==> src/rtl/regfile_pkg.sv <==
// rtl/regfile_pkg.sv - shared register-file sizing and scoreboard state encoding
package regfile_pkg;

    localparam int NUM_REGS = 8;
    localparam int SEL_W    = 3;
    localparam int CNT_W    = 2;

    // Saturation point of a per-register pending counter
    localparam logic [CNT_W-1:0] CNT_MAX = '1;

    typedef enum logic [1:0] {
        RUN   = 2'd0,
        DRAIN = 2'd1,
        DONE  = 2'd2
    } sb_state_t;

endpackage

==> src/rtl/sb_entry.sv <==
// rtl/sb_entry.sv - pending-write counter for one architectural register
module sb_entry
    import regfile_pkg::*;
(
    input  logic             clk,
    input  logic             rst,
    input  logic             i_inc,
    input  logic             i_wb_hit,
    input  logic             i_clear,
    output logic [CNT_W-1:0] o_cnt,
    output logic             o_busy,
    output logic             o_underflow
);

    logic [CNT_W-1:0] r_cnt;
    logic             w_dec;

    // A writeback only retires a pending write if one exists; otherwise it is flagged
    assign w_dec       = i_wb_hit & (r_cnt != '0);
    assign o_underflow = i_wb_hit & (r_cnt == '0);

    // Counter: clear wins; simultaneous issue and retire cancel out
    always_ff @(posedge clk) begin
        if (!rst) begin
            r_cnt <= '0;
        end else if (i_clear) begin
            r_cnt <= '0;
        end else if (i_inc && !w_dec) begin
            r_cnt <= r_cnt + CNT_W'(1);
        end else if (w_dec && !i_inc) begin
            r_cnt <= r_cnt - CNT_W'(1);
        end
    end

    assign o_cnt  = r_cnt;
    assign o_busy = (r_cnt != '0);

endmodule

==> src/rtl/regfile_scoreboard.sv <==
// rtl/regfile_scoreboard.sv - issue-side pending-write scoreboard with drain and flush
module regfile_scoreboard
    import regfile_pkg::*;
(
    input  logic                clk,
    input  logic                rst,
    input  logic                issue_valid,
    input  logic                issue_wr_en,
    input  logic [SEL_W-1:0]    issue_wr_sel,
    input  logic                rd1_en,
    input  logic [SEL_W-1:0]    rd1_sel,
    input  logic                rd2_en,
    input  logic [SEL_W-1:0]    rd2_sel,
    input  logic                wb_valid,
    input  logic [SEL_W-1:0]    wb_sel,
    input  logic                drain_req,
    input  logic                flush,
    output logic                issue_ready,
    output logic                drained,
    output logic [NUM_REGS-1:0] busy_vec,
    output logic                err
);

    logic [CNT_W-1:0]    w_cnt [NUM_REGS];
    logic [NUM_REGS-1:0] w_busy;
    logic [NUM_REGS-1:0] w_underflow;
    logic [NUM_REGS-1:0] w_inc;
    logic [NUM_REGS-1:0] w_wb_hit;
    logic [NUM_REGS-1:0] w_zero_next;
    logic                w_src1_ok;
    logic                w_src2_ok;
    logic                w_dst_ok;
    logic                w_accept;
    sb_state_t           r_state;
    sb_state_t           w_state_next;
    logic                r_drained;
    logic                r_err;

    genvar gi;
    generate
        for (gi = 0; gi < NUM_REGS; gi++) begin : g_entry
            assign w_wb_hit[gi] = wb_valid & (wb_sel == SEL_W'(gi));
            assign w_inc[gi]    = w_accept & issue_wr_en & (issue_wr_sel == SEL_W'(gi));
            // Inc is never asserted while draining, so only the retire path can empty a counter
            assign w_zero_next[gi] = (w_cnt[gi] == '0) |
                                     ((w_cnt[gi] == CNT_W'(1)) & w_wb_hit[gi]);

            sb_entry u_entry (
                .clk         (clk),
                .rst         (rst),
                .i_inc       (w_inc[gi]),
                .i_wb_hit    (w_wb_hit[gi]),
                .i_clear     (flush),
                .o_cnt       (w_cnt[gi]),
                .o_busy      (w_busy[gi]),
                .o_underflow (w_underflow[gi])
            );
        end
    endgenerate

    // Hazard checks; sources consult only the old pending state, and the RF bypass
    // lets a read through when its last outstanding write lands this cycle
    always_comb begin
        w_src1_ok = !rd1_en | (w_cnt[rd1_sel] == '0) |
                    ((w_cnt[rd1_sel] == CNT_W'(1)) & w_wb_hit[rd1_sel]);
        w_src2_ok = !rd2_en | (w_cnt[rd2_sel] == '0) |
                    ((w_cnt[rd2_sel] == CNT_W'(1)) & w_wb_hit[rd2_sel]);
        w_dst_ok  = !issue_wr_en | (w_cnt[issue_wr_sel] != CNT_MAX) | w_wb_hit[issue_wr_sel];
    end

    assign issue_ready = (r_state == RUN) & !drain_req & !flush & w_src1_ok & w_src2_ok & w_dst_ok;
    assign w_accept    = issue_valid & issue_ready;

    // Drain sequencing: a flush empties everything, so it also completes a drain
    always_comb begin
        w_state_next = r_state;
        case (r_state)
            RUN:     if (drain_req) w_state_next = DRAIN;
            DRAIN:   if (flush || (&w_zero_next)) w_state_next = DONE;
            DONE:    w_state_next = RUN;
            default: w_state_next = RUN;
        endcase
    end

    // State register and the completion pulse that accompanies DONE
    always_ff @(posedge clk) begin
        if (!rst) begin
            r_state   <= RUN;
            r_drained <= 1'b0;
        end else begin
            r_state   <= w_state_next;
            r_drained <= (w_state_next == DONE);
        end
    end

    // Sticky underflow flag; writebacks squashed by a flush do not count
    always_ff @(posedge clk) begin
        if (!rst) begin
            r_err <= 1'b0;
        end else if (!flush && (|w_underflow)) begin
            r_err <= 1'b1;
        end
    end

    assign drained  = r_drained;
    assign busy_vec = w_busy;
    assign err      = r_err;

endmodule
==> config.mk <==
export PLATFORM = asap7
export DESIGN_NAME = regfile_scoreboard
export DESIGN_NICKNAME = d
export VERILOG_FILES = /design/src/rtl/regfile_pkg.sv /design/src/rtl/sb_entry.sv /design/src/rtl/regfile_scoreboard.sv
export SDC_FILE = /design/constraint.sdc
export NUM_CORES = 1
export LEC_CHECK = 0
export ABC_AREA = 1
export BUFFER_PORTS_ARGS = -buffer_cell BUFx2_ASAP7_75t_R
export CORE_MARGIN = 1
export CORE_UTILIZATION = 59
export CORNER = WC
export CTS_CLUSTER_DIAMETER = 40
export CTS_CLUSTER_SIZE = 16
export DETAILED_ROUTE_END_ITERATION = 6
export PLACE_DENSITY_LB_ADDON = 0.25
export SLEW_MARGIN = 20
export SYNTH_ARGS = -nofsm -noshare
export SYNTH_HDL_FRONTEND = slang
export SYNTH_HIERARCHICAL = 1
export SYNTH_MINIMUM_KEEP_SIZE = 0
export SYNTH_SLANG_ARGS = --single-unit
export TNS_END_PERCENT = 30
==> constraint.sdc <==
# times in ps, capacitances in fF
create_clock -name clk -period 1120 [get_ports clk]
set_input_delay 112 -clock clk [delete_from_list [all_inputs] [get_ports clk]]
set_output_delay 112 -clock clk [all_outputs]
set_load 2 [all_outputs]
* Word-level counts from Yosys, hierarchy flattened *
Cells that the tools add are included.

cells by class
  add/subtract/negate cells = 16
  magnitude comparators = 6
  equality and inequality tests = 27
  muxes and demuxes = 34
  bitwise gates (word level) = 67
  reduce and logical (&&, ||, !) cells = 71

operators by type and width
  operator                                                                       count
  1-bit AND                                                                      49
  2-bit two-way mux                                                              24
  2-bit nonzero test                                                             16
  3-bit equality test (second input constant)                                    8
  2-bit by 1-bit equality test with 1-bit output (second input constant)         11
  2-bit zero test                                                                11
  1-bit zero test                                                                21
  2-bit binary-select mux with 3-bit select                                      3
  1-bit logical AND                                                              17
  2-bit by 1-bit adder with 2-bit output (second input constant)                 8
  2-bit by 1-bit subtractor with 2-bit output (second input constant)            8
  1-bit bitwise OR                                                               14
  3-bit by 2-bit equality test with 1-bit output (second input constant)         4
  4-bit greater-or-equal comparator (second input constant)                      3
  3-bit by 4-bit less-than comparator with 1-bit output (second input constant)  3
  3-bit NOT with 4-bit output                                                    3
  1-bit binary-select mux with 3-bit select                                      3
  8-bit AND reduction                                                            1
  8-bit OR reduction                                                             1
  3-bit by 1-bit equality test with 1-bit output (second input constant)         2
  3-bit zero test                                                                2
  2-bit case mux with 2 select lines                                             1
  1-bit two-way mux                                                              3
  2-bit equality test (second input constant)                                    1
  other kinds (4)                                                                4

word-level totals
  register bits = 20
  output and inout port bits = 11

* Logic depth before layout (Yosys ltp) *
Gate-level depths: netlist of run 1.

  word-level depth = 17
  depth in mapped cells = 16
  gate-level depth less buffers = 15

* Modules after synthesis *
The synthesis of run 1 kept the hierarchy.

by module, submodules not included
  module              instances  cells each  area an instance (µm²)  sequential area each (µm²)
  sb_entry            8          26          3.062                   0.583
  regfile_scoreboard  1          195         19.406                  0.875

* Least setup slack after synthesis of run 1 *
OpenSTA, ideal clock, no wires.

  kind = flip-flop to flip-flop
  start point = register g_entry[0].u_entry.r_cnt[1]
  end point = register g_entry[0].u_entry.r_cnt[0]
  library setup time = 30.0 ps
  arrival = 542.4 ps
  setup slack = 547.6 ps
  cell stages (with the launch flop) = 14
  buffers on the path = 0
  cell sequence = DFFHQNx1 > INVx1 > OA21x2 > OA21x2 > NOR2x1 > OAI21x1 > AOI21x1 > NAND3x2 > NOR3x1 > INVx1 > AOI21x1 > INVx1 > NAND3x1 > AOI21x1

between the ends
  word-level cells in the longest chain between the ends = 15
  elaborated cells between the ends (all ways) = 36
  those cells by class = 3 x eq/ne; 10 x mux; 15 x bitwise; 8 x reduce/logical

ends and longest elaborated chain
  element                                                                            line                                                text
  start, declared                                                                    sb_entry.sv:15                                      logic [CNT_W-1:0] r_cnt;
  start signal, assigned                                                             sb_entry.sv:29                                      r_cnt <= r_cnt + CNT_W'(1);
  start signal, assigned                                                             sb_entry.sv:31                                      r_cnt <= r_cnt - CNT_W'(1);
  2-bit binary-select mux with 3-bit select                                          regfile_scoreboard.sv:64, regfile_scoreboard.sv:65
  2-bit two-way mux (not written as such) (2 in series)                              regfile_scoreboard.sv:64, regfile_scoreboard.sv:65
  2-bit by 1-bit equality test with 1-bit output or 2-bit zero test (tied branches)  regfile_scoreboard.sv:65, regfile_scoreboard.sv:64
  1-bit AND or 1-bit bitwise OR (tied branches)                                      regfile_scoreboard.sv:65, regfile_scoreboard.sv:64
  1-bit bitwise OR                                                                   regfile_scoreboard.sv:64                            w_src1_ok = !rd1_en | (w_cnt[rd1_sel] == '0) |
  1-bit AND (2 in series)                                                            regfile_scoreboard.sv:71                            assign issue_ready = (r_state == RUN) & !drain_req & !flush & w_src1_ok & w_src2_ok & w_dst_ok;
  1-bit AND *                                                                        regfile_scoreboard.sv:71
  1-bit AND *                                                                        regfile_scoreboard.sv:72                            assign w_accept = issue_valid & issue_ready;
  1-bit AND * (2 in series)                                                          regfile_scoreboard.sv:43                            assign w_inc[gi] = w_accept & issue_wr_en & (issue_wr_sel == SEL_W'(gi));
  via w_inc[0]                                                                       regfile_scoreboard.sv:27                            logic [NUM_REGS-1:0] w_inc;
  1-bit zero test                                                                    sb_entry.sv:30                                      end else if (w_dec && !i_inc) begin
  1-bit logical AND                                                                  sb_entry.sv:30
  2-bit nonzero test (no source line)                                                -

Mark *: on every way through the listed nets, which the timed path passes. The rest lies on a longest branch. The select of a mux whose other input is x is not followed.
A chain may end at the register's enable or synchronous reset.

* Worst setup path after layout of run 1 *
  start point = register g_entry[4].u_entry.r_cnt[0]
  end point = output port issue_ready

between the ends
  word-level cells in the longest chain between the ends = 9
  elaborated cells between the ends (all ways) = 25
  those cells by class = 3 x eq/ne; 9 x mux; 11 x bitwise; 2 x reduce/logical

ends and longest elaborated chain
  element                                                                            line                                                text
  start, declared                                                                    sb_entry.sv:15
  start signal, assigned                                                             sb_entry.sv:29
  start signal, assigned                                                             sb_entry.sv:31
  2-bit binary-select mux with 3-bit select                                          regfile_scoreboard.sv:64, regfile_scoreboard.sv:65
  2-bit two-way mux (not written as such) (2 in series)                              regfile_scoreboard.sv:64, regfile_scoreboard.sv:65
  2-bit by 1-bit equality test with 1-bit output or 2-bit zero test (tied branches)  regfile_scoreboard.sv:65, regfile_scoreboard.sv:64
  1-bit AND or 1-bit bitwise OR (tied branches)                                      regfile_scoreboard.sv:65, regfile_scoreboard.sv:64
  1-bit bitwise OR                                                                   regfile_scoreboard.sv:64
  1-bit AND (2 in series)                                                            regfile_scoreboard.sv:71
  1-bit AND *                                                                        regfile_scoreboard.sv:71
  end, declared                                                                      regfile_scoreboard.sv:18                            output logic issue_ready,

Every way passes the cells marked *; elsewhere a longest branch is shown, timed or not. The select of a mux whose other input is x is not followed.

==> results_dict.tcl, run 1 <==
set metrics [dict create \
    powerDensity_nw_per_um2 787 \
    clkPwrFrac_pct 23.3 \
    grt_pass1_wl_um 1380 \
    num_io_pins 32 \
    antennaDiodeCount 0 \
    grt_util_m4_pct 1.96 \
    cp_max_fo 9 \
    yosys-top-cells-area "AOI21x1 17%, DFFHQNx1 13%, NOR2x1 9.8%, NAND2x1 9.0%, INVx1 7.9%" \
    post-cts-setup-buffers 0 \
    die_x_um 10.6 \
    min_path_type "in -> reg" \
    cts_tree "built" \
    clock.fmax_mhz 1480 \
    synth_top_area_share_pct 17.3 \
    syn_area_per_cell_um2 0.109 \
    syn_inst 403 \
    cp-end-kind "output port" \
    vias 3175 \
    startpoint "g_entry[4].u_entry/o_cnt[0]" \
    combinationalPowerShare_pct 32.5 \
    clock_path_buffers 2 \
    cts.repair.resized 0 \
    wl_per_cell_um 1.65 \
    ir_drop_mv 0.281 \
    die_area_um2 113 \
    worst_ep_arrival_time_ps 564 \
    cts_buffers 3 \
    yosysSeqAreaShare_pct 12.6 \
    die_y_um 10.6 \
    start_kind "flop" \
    finalWorstSetupSlack_ps 444 \
    crit_family "buffers and inverters" \
    netSwitchingFraction_pct 35.9 \
    slew_viol_final 0 \
    ant_nets 0 \
    cpMaxStageDelayCell "DFFHQNx1" \
    max_cap_violations 0 \
    clkSinkCount 19 \
    worstPathCellList "INVx2 -> INVx1 -> AO21x1 -> NAND3x1 -> NAND2x1 -> AOI21x1 -> NAND2x1 -> NAND3x2 -> INVx1 -> BUFx2" \
    cts_max_level 1 \
    viasPerCell 6.52 \
    worst_pin_slew_ps 174 \
    port_buffers 31 \
    synth_cell_types 29 \
    start_util_pct 61.1 \
    path_buf_inv 4 \
    hold_viol_final 0 \
    leakage_nw 548 \
    route.detailed.drc 0 \
    drt_wl_total_um 804 \
    tns_ps 0 \
    hp-start "rst" \
    grt_max_degree 13 \
    grt-ovfl-total 0 \
    hold_buffers 0 \
    p_total_uw 36.3 \
    drt_pass1_iterations 4 \
    setup_viol 0 \
    gp_congestion 0.568 \
    cp.depth 10 \
    outcome "finished clean" \
    synth-seq-cells 19 \
    top_usage_layer "M2" \
    r2r_cells 14 \
    timing.rr.start "g_entry[4].u_entry/o_cnt[0]" \
    syn_area_um2 43.9 \
    p_seq_share_pct 44.2 \
    layout-drive-gt1-share_pct 20.9 \
    syn-num-nets 424 \
    grt_pass1_vias 2988 \
    rsz0062_at_grt "no" \
    grt_use_m2_pct 22.4 \
    synth_common_cells "79 x INVx1, 65 x AOI21x1, 49 x NOR2x1, 45 x NAND2x1" \
    clockRootBuffer "BUFx2" \
    async_flop_share_pct 0 \
    fin_nets 447 \
    fin_crit_sh_pct 60.3 \
    place_ws_ps 428 \
    whs_path_depth 2 \
    cp_slowest_stage_delay_ps 134 \
    relSlewSlack_pct 45.5 \
    p_int_uw 22.7 \
    multi_input_area_um2 32.1 \
    worstSkewPairLatency_ps 73 \
    use_m3_pct 19.1 \
    yosys.area.top_type "AOI21x1" \
    ys.flop_type "DFFHQNx1" \
    core-area_um2 71.9 \
    critical_path_class "reg -> out" \
    yosysWarnings 40 \
    grtUsageTotal_pct 9.35 \
    seq_area_um2 5.54 \
    fill_cells 409 \
    dp_hpwl_um 673 \
    required_ps 1008 \
    p_switching_uw 13.1 \
    num_rows 31 \
    drt_iter0_drc 70 \
    worst_clock_skew_ps 6.90 \
    period_needed_ps 676 \
    synth_most_common_cell "INVx1" \
    clk_pin_slew_ps 60 \
    syn2layout_area_growth_pct 5.22 \
    holdWs_ps 86.2 \
]
metal layers:
layer  routed length [µm]  part of all wire (%)
M3                    393                    49
M4                     78                   9.7
M7                      0                     0
M5                     12                   1.5
M6                      0                     0
M2                    319                    40
path summary, 6_finish.rpt:
| check | endpoint | slack (ps) |
|---|---|---|
| worst max-delay path | issue_ready | 444 |
| worst min-delay path | err | 86 |
| worst max register to register | g_entry[0].u_entry/o_cnt[1] | 466 |
| worst min register to register | err | 100 |
cell usage in the layout, fill, tap and decap left out:
cell      count
AOI211x1      8
INVx2         8
AND2x2        9
INVx1        79
NAND2x1      45
NOR3x1        8
OR4x1         3
INVx6         1
NAND3x2       1
NOR2x1       49
OA21x2        8
OAI21x1      15
NOR2x2        3
OR3x1         7
OR2x2         2
AOI21x1      65
AO31x2        8
AND4x2        1
BUFx2        35
AND4x1        2
AO21x1       15
AND2x4        3
INVx3         2
NAND2x2       8
NAND3x1      19
DFFHQNx1     19
AOI22x1       2
power by group through the flow:
stage	Sequential, mW	Clock [mW]	Combinational (mW)
floorplan	0.0167	0	0.00980
global placement	0.0168	0	0.0117
detailed placement	0.0168	0	0.0118
CTS	0.0161	0.00858	0.0118
global route	0.0161	0.00904	0.0124
finish	0.0161	0.00845	0.0118
metrics by stage:
stage,util (%),instance area [µm²],instances
2_1_floorplan,-,43.9,403
3_3_place_gp,63.9,45.9,483
3_5_place_dp,63.9,45.9,483
4_1_cts,64.3,46.2,487
5_1_grt,64.3,46.2,487
6_report,64.3,46.2,487
registers in the layout, summed over array words and instances, names as in the netlist:
signal / flops
r_state: 2
g_entry.u_entry/o_cnt: 16
err: 1
layout make-up:
type | count | area share (%)
repair buffers | 31 | 4.89
clock buffers | 4 | 0.631
flip-flops and latches | 19 | 12.0
well taps | 62 | 3.91
multi-input cells | 281 | 69.5
inverters | 90 | 9.06
worst register-to-register path: cells and delay by family, from the launching register on:
family	cells	stage delay [ps]
buffers and inverters	3	125
AO/OA/AOI/OAI	4	132
AND/OR/NAND/NOR	7	241
flip-flops	1	134
kinds of logic (layout without fill, tap and decap cells):
kind of cell,count (synthesis),in the layout,synth area share (%)
buffers and inverters,103,125,14.2
AOI/OAI and AO/OA,121,121,34.2
DFF,19,19,12.6
and+or+nand+nor,160,160,38.9
Note: power is estimated with default switching activity, not from simulation.
==> inputs of run 2 (changes only) <==
- ABC_AREA: 1 -> 0
- CORE_UTILIZATION: 59 -> 53
- clock period: 1120 -> 580 ps (I/O delays scaled with it)
==> run 2 against run 1 <==
  * Via count down 10%
  * Combinational power increased by 42%
  * Clock skew shrank 1.4 ps
  * Sequential power increased by 93%
  * Setup slack got worse by 430 ps
  * Wire length decreased by 14%
  * Worst hold slack worse by 37 ps
  * Flip-flop and latch count is the same
  * Power rose by 74%
  * Highest routed layer unchanged
==> results_dict.tcl, run 2 <==
set metrics [dict create \
    grt-ovfl-total 0 \
    setup_viol 0 \
    worst_clock_skew_ps 5.54 \
    ir_drop_mv 0.848 \
    clock.fmax_mhz 1760 \
    grt_max_degree 20 \
    critical_path_class "reg -> reg" \
    die_y_um 9.69 \
    syn_inst 296 \
    clkPwrFrac_pct 24.7 \
    max_cap_violations 0 \
    ant_nets 0 \
    slew_viol_final 0 \
    dr_wl_m4_um 94 \
    p_total_uw 63.4 \
    m2_length_um 253 \
    core-area_um2 57.6 \
    powerDensity_nw_per_um2 1720 \
    grt_pass1_wl_um 1120 \
    wl_per_cell_um 1.70 \
    synth_cell_types 33 \
    synth-seq-cells 19 \
    relSlewSlack_pct 67.0 \
    dp.cells 404 \
    required_ps 635 \
    cp-end-kind "flop" \
    die_x_um 9.69 \
    yosys.area.top_type "DFFHQNx1" \
    cts_buffers 3 \
    drt_iter0_drc 76 \
    dp_hpwl_um 569 \
    cp_max_fo 4 \
    netSwitchingFraction_pct 30.7 \
    route.detailed.drc 0 \
    cts_max_level 1 \
    num_rows 28 \
    grt_pass1_vias 2574 \
    ys.flop_type "DFFHQNx1" \
    tns_ps 0 \
    outcome "finished clean" \
    clkSinkCount 19 \
    drt_wl_total_um 695 \
    yosys-top-cells-area "DFFHQNx1 18%, OAI21x1 7.5%, INVx1 7.1%, NAND2x1 6.7%, AND4x1 4.9%" \
    wl_m3_um 330 \
    cts.repair.resized 0 \
    async_flop_share_pct 0 \
    fin_nets 374 \
    clk_pin_slew_ps 55 \
    layout-drive-gt1-share_pct 38.9 \
    synth_most_common_cell "INVx1" \
    layout_common_cells "71 x BUFx2, 45 x INVx1, 24 x NAND2x1" \
    combinationalPowerShare_pct 26.4 \
    layout_commonest_cell "BUFx2" \
    cts_tree "built" \
    yosysWarnings 40 \
    syn-num-nets 317 \
    syn_area_um2 31.3 \
    p_seq_share_pct 48.9 \
    rsz0062_at_grt "no" \
    p_int_uw 43.4 \
    num_io_pins 32 \
    clock_path_buffers 2 \
    gp_congestion 0.583 \
    fin_cells 408 \
    fill_cells 361 \
    vias 2849 \
    largest_register_ffs 16 \
    worst_ep_arrival_time_ps 623 \
    antennaDiodeCount 0 \
    worst_pin_slew_ps 106 \
    min_path_type "in -> reg" \
    drt_pass1_iterations 4 \
    fin_crit_sh_pct 98.0 \
    period_needed_ps 568 \
    synth_common_cells "51 x INVx1, 24 x NAND2x1, 20 x OAI21x1, 19 x DFFHQNx1" \
    rrSetupSlack_ps 12 \
    yosysSeqAreaShare_pct 17.7 \
    leakage_nw 533 \
    port_buffers 31 \
    hold_viol_final 0 \
    synth_top_area_share_pct 17.7 \
    syn2layout_area_growth_pct 17.7 \
    syn_area_per_cell_um2 0.106 \
    clockRootBuffer "BUFx2" \
    worstSkewPairLatency_ps 70 \
    die_area_um2 93.8 \
    viasPerCell 6.98 \
    start_util_pct 54.4 \
    grtUsageTotal_pct 9.46 \
    start_kind "flop" \
    p_switching_uw 19.5 \
]
-- run 2: power by group through the flow --
stage / clock, mW / sequential (mW) / combinational, mW
global placement: 0 / 0.0323 / 0.0165
global route: 0.0168 / 0.0310 / 0.0174
floorplan: 0 / 0.0323 / 0.0113
CTS: 0.0160 / 0.0310 / 0.0166
finish: 0.0157 / 0.0310 / 0.0167
detailed placement: 0 / 0.0323 / 0.0166
-- run 2: critical path, cell delays in order (launching register included) --
cell,delay [ps]
DFFHQNx1,109
INVx5,16
OR2x2,35
OA211x2,55
AOI211x1,22
OA21x2,42
AND5x1,75
AND4x1,67
INVx2,22
AO21x1,35
NAND2x1,15
AND5x1,60
-- run 2: logic make-up after synthesis --
kind of cell / after synthesis / share of synthesized area [%]
compound gates: 61 / 24.2
xor+xnor: 2 / 1.02
buf+inv: 75 / 14.5
flops: 19 / 17.7
simple gates: 139 / 42.5
-- run 2: path summary, 6_finish.rpt --
kind	cells past startpoint	to	from
min	2	g_entry[7].u_entry/o_cnt[0]	rst
max	11	g_entry[7].u_entry/o_cnt[1]	g_entry[6].u_entry/o_cnt[1]
max reg2reg	11	g_entry[7].u_entry/o_cnt[1]	g_entry[6].u_entry/o_cnt[1]
min reg2reg	1	r_state[1]	r_state[1]
-- run 2: cell type report --
cell class / instances / area [µm²] / area share (%)
Clock buffer: 4 / 0.292 / 0.791
Inverter: 59 / 3.13 / 8.50
Multi-Input combinational cell: 202 / 21.2 / 57.6
Sequential cell: 19 / 5.54 / 15.0
Tap cell: 56 / 1.63 / 4.43
Timing Repair Buffer: 68 / 5.03 / 13.6
-- run 2: repair_timing --
item	in CTS	in global routing
setup buffers	0	0
setup endpoints to repair	0	1
hold buffers	0	0
-- run 2: stage by stage --
step	utilization [%]	hold WS [ps]	setup WS [ps]	instance area, µm²
floorplan	-	63.0	-0.463	31.4
global placement	63.5	98.2	6.29	36.6
detailed placement	63.5	98.8	4.28	36.6
CTS	64.0	48.4	13.0	36.9
global route	64.0	47.8	0.422	36.9
finish	64.0	49.2	11.8	36.9
-- run 2: metal layers --
| layer | vias to the layer above | global-route usage (%) | share of wire, % |
|---|---|---|---|
| M3 | 195 | 18.6 | 47 |
| M6 | 0 | 0 | 0 |
| M7 | - | 0 | 0 |
| M1 | 1157 | - | - |
| M4 | 22 | 2.61 | 14 |
| M2 | 1475 | 22.5 | 36 |
| M5 | 0 | 1.97 | 2.4 |
==> inputs of run 3 (changes only) <==
- ABC_AREA: 0 -> 1
- CORE_UTILIZATION: 53 -> 55
- PLACE_DENSITY: not set -> 0.83
- PLACE_DENSITY_LB_ADDON: 0.25 -> not set
==> run 3 against run 2 <==
  * Via count is 19% higher
  * Wire length is 24% higher
  * Flip-flop and latch count stayed put
  * Largest cell class unchanged
  * Sequential share of layout area is 3.8 points lower
==> results_dict.tcl, run 3 (synthesized netlist as in run 1, its figures left out) <==
set metrics [dict create \
    cts_tree "built" \
    hold_buffers 0 \
    drt_wl_total_um 862 \
    tns_ps 0 \
    whs_path_depth 4 \
    die_x_um 10.9 \
    layout-drive-gt1-share_pct 28.1 \
    wl_per_cell_um 1.64 \
    gp_congestion 0.569 \
    fin_crit_sh_pct 95.1 \
    antennaDiodeCount 0 \
    relSlewSlack_pct 46.6 \
    cts_buffers 3 \
    combinationalPowerShare_pct 31.4 \
    setup_viol 0 \
    critical_path_class "reg -> reg" \
    outcome "finished clean" \
    fin_nets 485 \
    hp-start "drain_req" \
    clkPwrFrac_pct 27.4 \
    grt_max_degree 13 \
    grt_pass1_wl_um 1450 \
    clockRootBuffer "BUFx2" \
    dr_wl_m4_um 77 \
    core-area_um2 76.5 \
    die_y_um 10.9 \
    grt-ovfl-total 0 \
    port_buffers 31 \
    wl_m3_um 450 \
    rrSetupSlack_ps 28 \
    r2r_cells 16 \
    die_area_um2 120 \
    clk_pin_slew_ps 62 \
    dp_hpwl_um 722 \
    drt_pass1_iterations 4 \
    timing.rr.start "g_entry[5].u_entry/o_cnt[1]" \
    p_seq_share_pct 41.2 \
    rsz0062_at_grt "no" \
    p_int_uw 48.9 \
    hold_viol_final 0 \
    clkSinkCount 19 \
    viasPerCell 6.46 \
    start_util_pct 57.4 \
    worstSkewPairLatency_ps 73 \
    rr_endpoint "g_entry[2].u_entry/o_cnt[0]" \
    vias 3402 \
    grt_pass1_vias 3371 \
    num_io_pins 32 \
    route.detailed.drc 0 \
    grtUsageTotal_pct 9.08 \
    worst_ep_arrival_time_ps 603 \
    p_switching_uw 25.6 \
    cp-end-kind "flop" \
    ant_nets 0 \
    leakage_nw 622 \
    post_dp_cell_area_um2 48.5 \
    required_ps 631 \
    cts_max_level 1 \
    m2_length_um 303 \
    min_to "r_state[0]" \
    period_needed_ps 552 \
    start_kind "flop" \
    final_cell_area_um2 49.3 \
    worst_pin_slew_ps 171 \
    fill_cells 431 \
    min_path_type "in -> reg" \
    largest_register_ffs 16 \
    drt_iter0_drc 50 \
    clock.fmax_mhz 1810 \
    layout_common_cells "76 x INVx1, 68 x BUFx2, 65 x AOI21x1" \
    clock_path_buffers 2 \
    syn2layout_area_growth_pct 12.3 \
    powerDensity_nw_per_um2 1520 \
    ir_drop_mv 0.810 \
    num_rows 32 \
    max_cap_violations 0 \
    layout_commonest_cell "INVx1" \
    netSwitchingFraction_pct 34.0 \
    worst_clock_skew_ps 8.66 \
    cp_max_fo 5 \
    slew_viol_final 0 \
]
run 3: cell count changes in the layout (fill, tap and decap cells not counted), moves of 10 or more:
cell / previous run / this run
AOI21x1: 0 / 65
NOR2x1: 16 / 49
INVx1: 45 / 76
NAND2x1: 24 / 45
NAND3x1: 0 / 19
AND3x1: 16 / 0
AND4x1: 14 / 2
OR4x1: 15 / 3
AND5x1: 10 / 0
run 3: worst max-delay path, cell delays in order, from the launching register on:
cell,delay (ps)
DFFHQNx1,93
INVx1,39
NAND2x1,34
AOI21x1,21
NOR2x1,23
NOR2x1,19
NAND2x1,22
AOI21x1,18
AOI21x1,32
NAND3x2,27
BUFx6f,37
NOR3x1,23
INVx1,27
BUFx2,40
NAND3x1,31
NAND3x1,22
AOI21x1,18
run 3: worst max path at each step:
stage	from	endpoint	slack, ps	cells past startpoint
after global placement	issue_wr_sel[1]	g_entry[5].u_entry/o_cnt[1]	27	16
after detailed placement	issue_wr_sel[1]	g_entry[5].u_entry/o_cnt[0]	12	16
final	g_entry[5].u_entry/o_cnt[1]	g_entry[2].u_entry/o_cnt[0]	28	16
after global routing	g_entry[5].u_entry/o_cnt[1]	g_entry[2].u_entry/o_cnt[0]	9	16
after floorplan	g_entry[0].u_entry/o_cnt[1]	g_entry[0].u_entry/o_cnt[0]	8	13
after CTS	g_entry[6].u_entry/o_cnt[1]	issue_ready	5	11
run 3: per-layer routing:
metal  vias up  share of wire, %  global-route usage (%)
M7           -                 0                       0
M6           0                 0                       0
M5           0               3.4                    2.17
M4          29               8.9                    1.73
M3         165                52                    19.6
M2        1798                35                    20.1
M1        1410                 -                       -
run 3: metrics by stage:
| stage | power, mW | std cells | utilization (%) | hold slack [ps] | worst slack (ps) |
|---|---|---|---|---|---|
| after global placement | 0.0548 | 520 | 63.4 | 101 | 27.5 |
| after detailed placement | 0.0552 | 520 | 63.4 | 101 | 12.1 |
| after floorplan | 0.0507 | 403 | - | 63.0 | 7.60 |
| after global routing | 0.0774 | 527 | 64.4 | 29.6 | 9.10 |
| final | 0.0751 | 527 | 64.4 | 31.1 | 28.4 |
| after CTS | 0.0751 | 524 | 64.0 | 30.2 | 5.18 |
run 3: power by group through the flow:
stage / clock [mW] / combinational, mW / sequential [mW]
floorplan: 0 / 0.0185 / 0.0323
global placement: 0 / 0.0226 / 0.0323
detailed placement: 0 / 0.0229 / 0.0323
CTS: 0.0212 / 0.0230 / 0.0310
global route: 0.0218 / 0.0246 / 0.0310
finish: 0.0206 / 0.0236 / 0.0310
run 3: final cells by class:
class / count / area [µm²] / area share [%]
Inverter: 90 / 4.23 / 8.57
Sequential cell: 19 / 5.54 / 11.2
Timing Repair Buffer: 69 / 5.15 / 10.4
Clock buffer: 4 / 0.423 / 0.857
Multi-Input combinational cell: 281 / 32.1 / 65.1
Tap cell: 64 / 1.87 / 3.78
run 3: repair_timing:
action	in CTS	in global routing
resized for setup	0	3
setup buffers	0	3
endpoints found under the hold margin	0	0
setup endpoints to repair	0	11
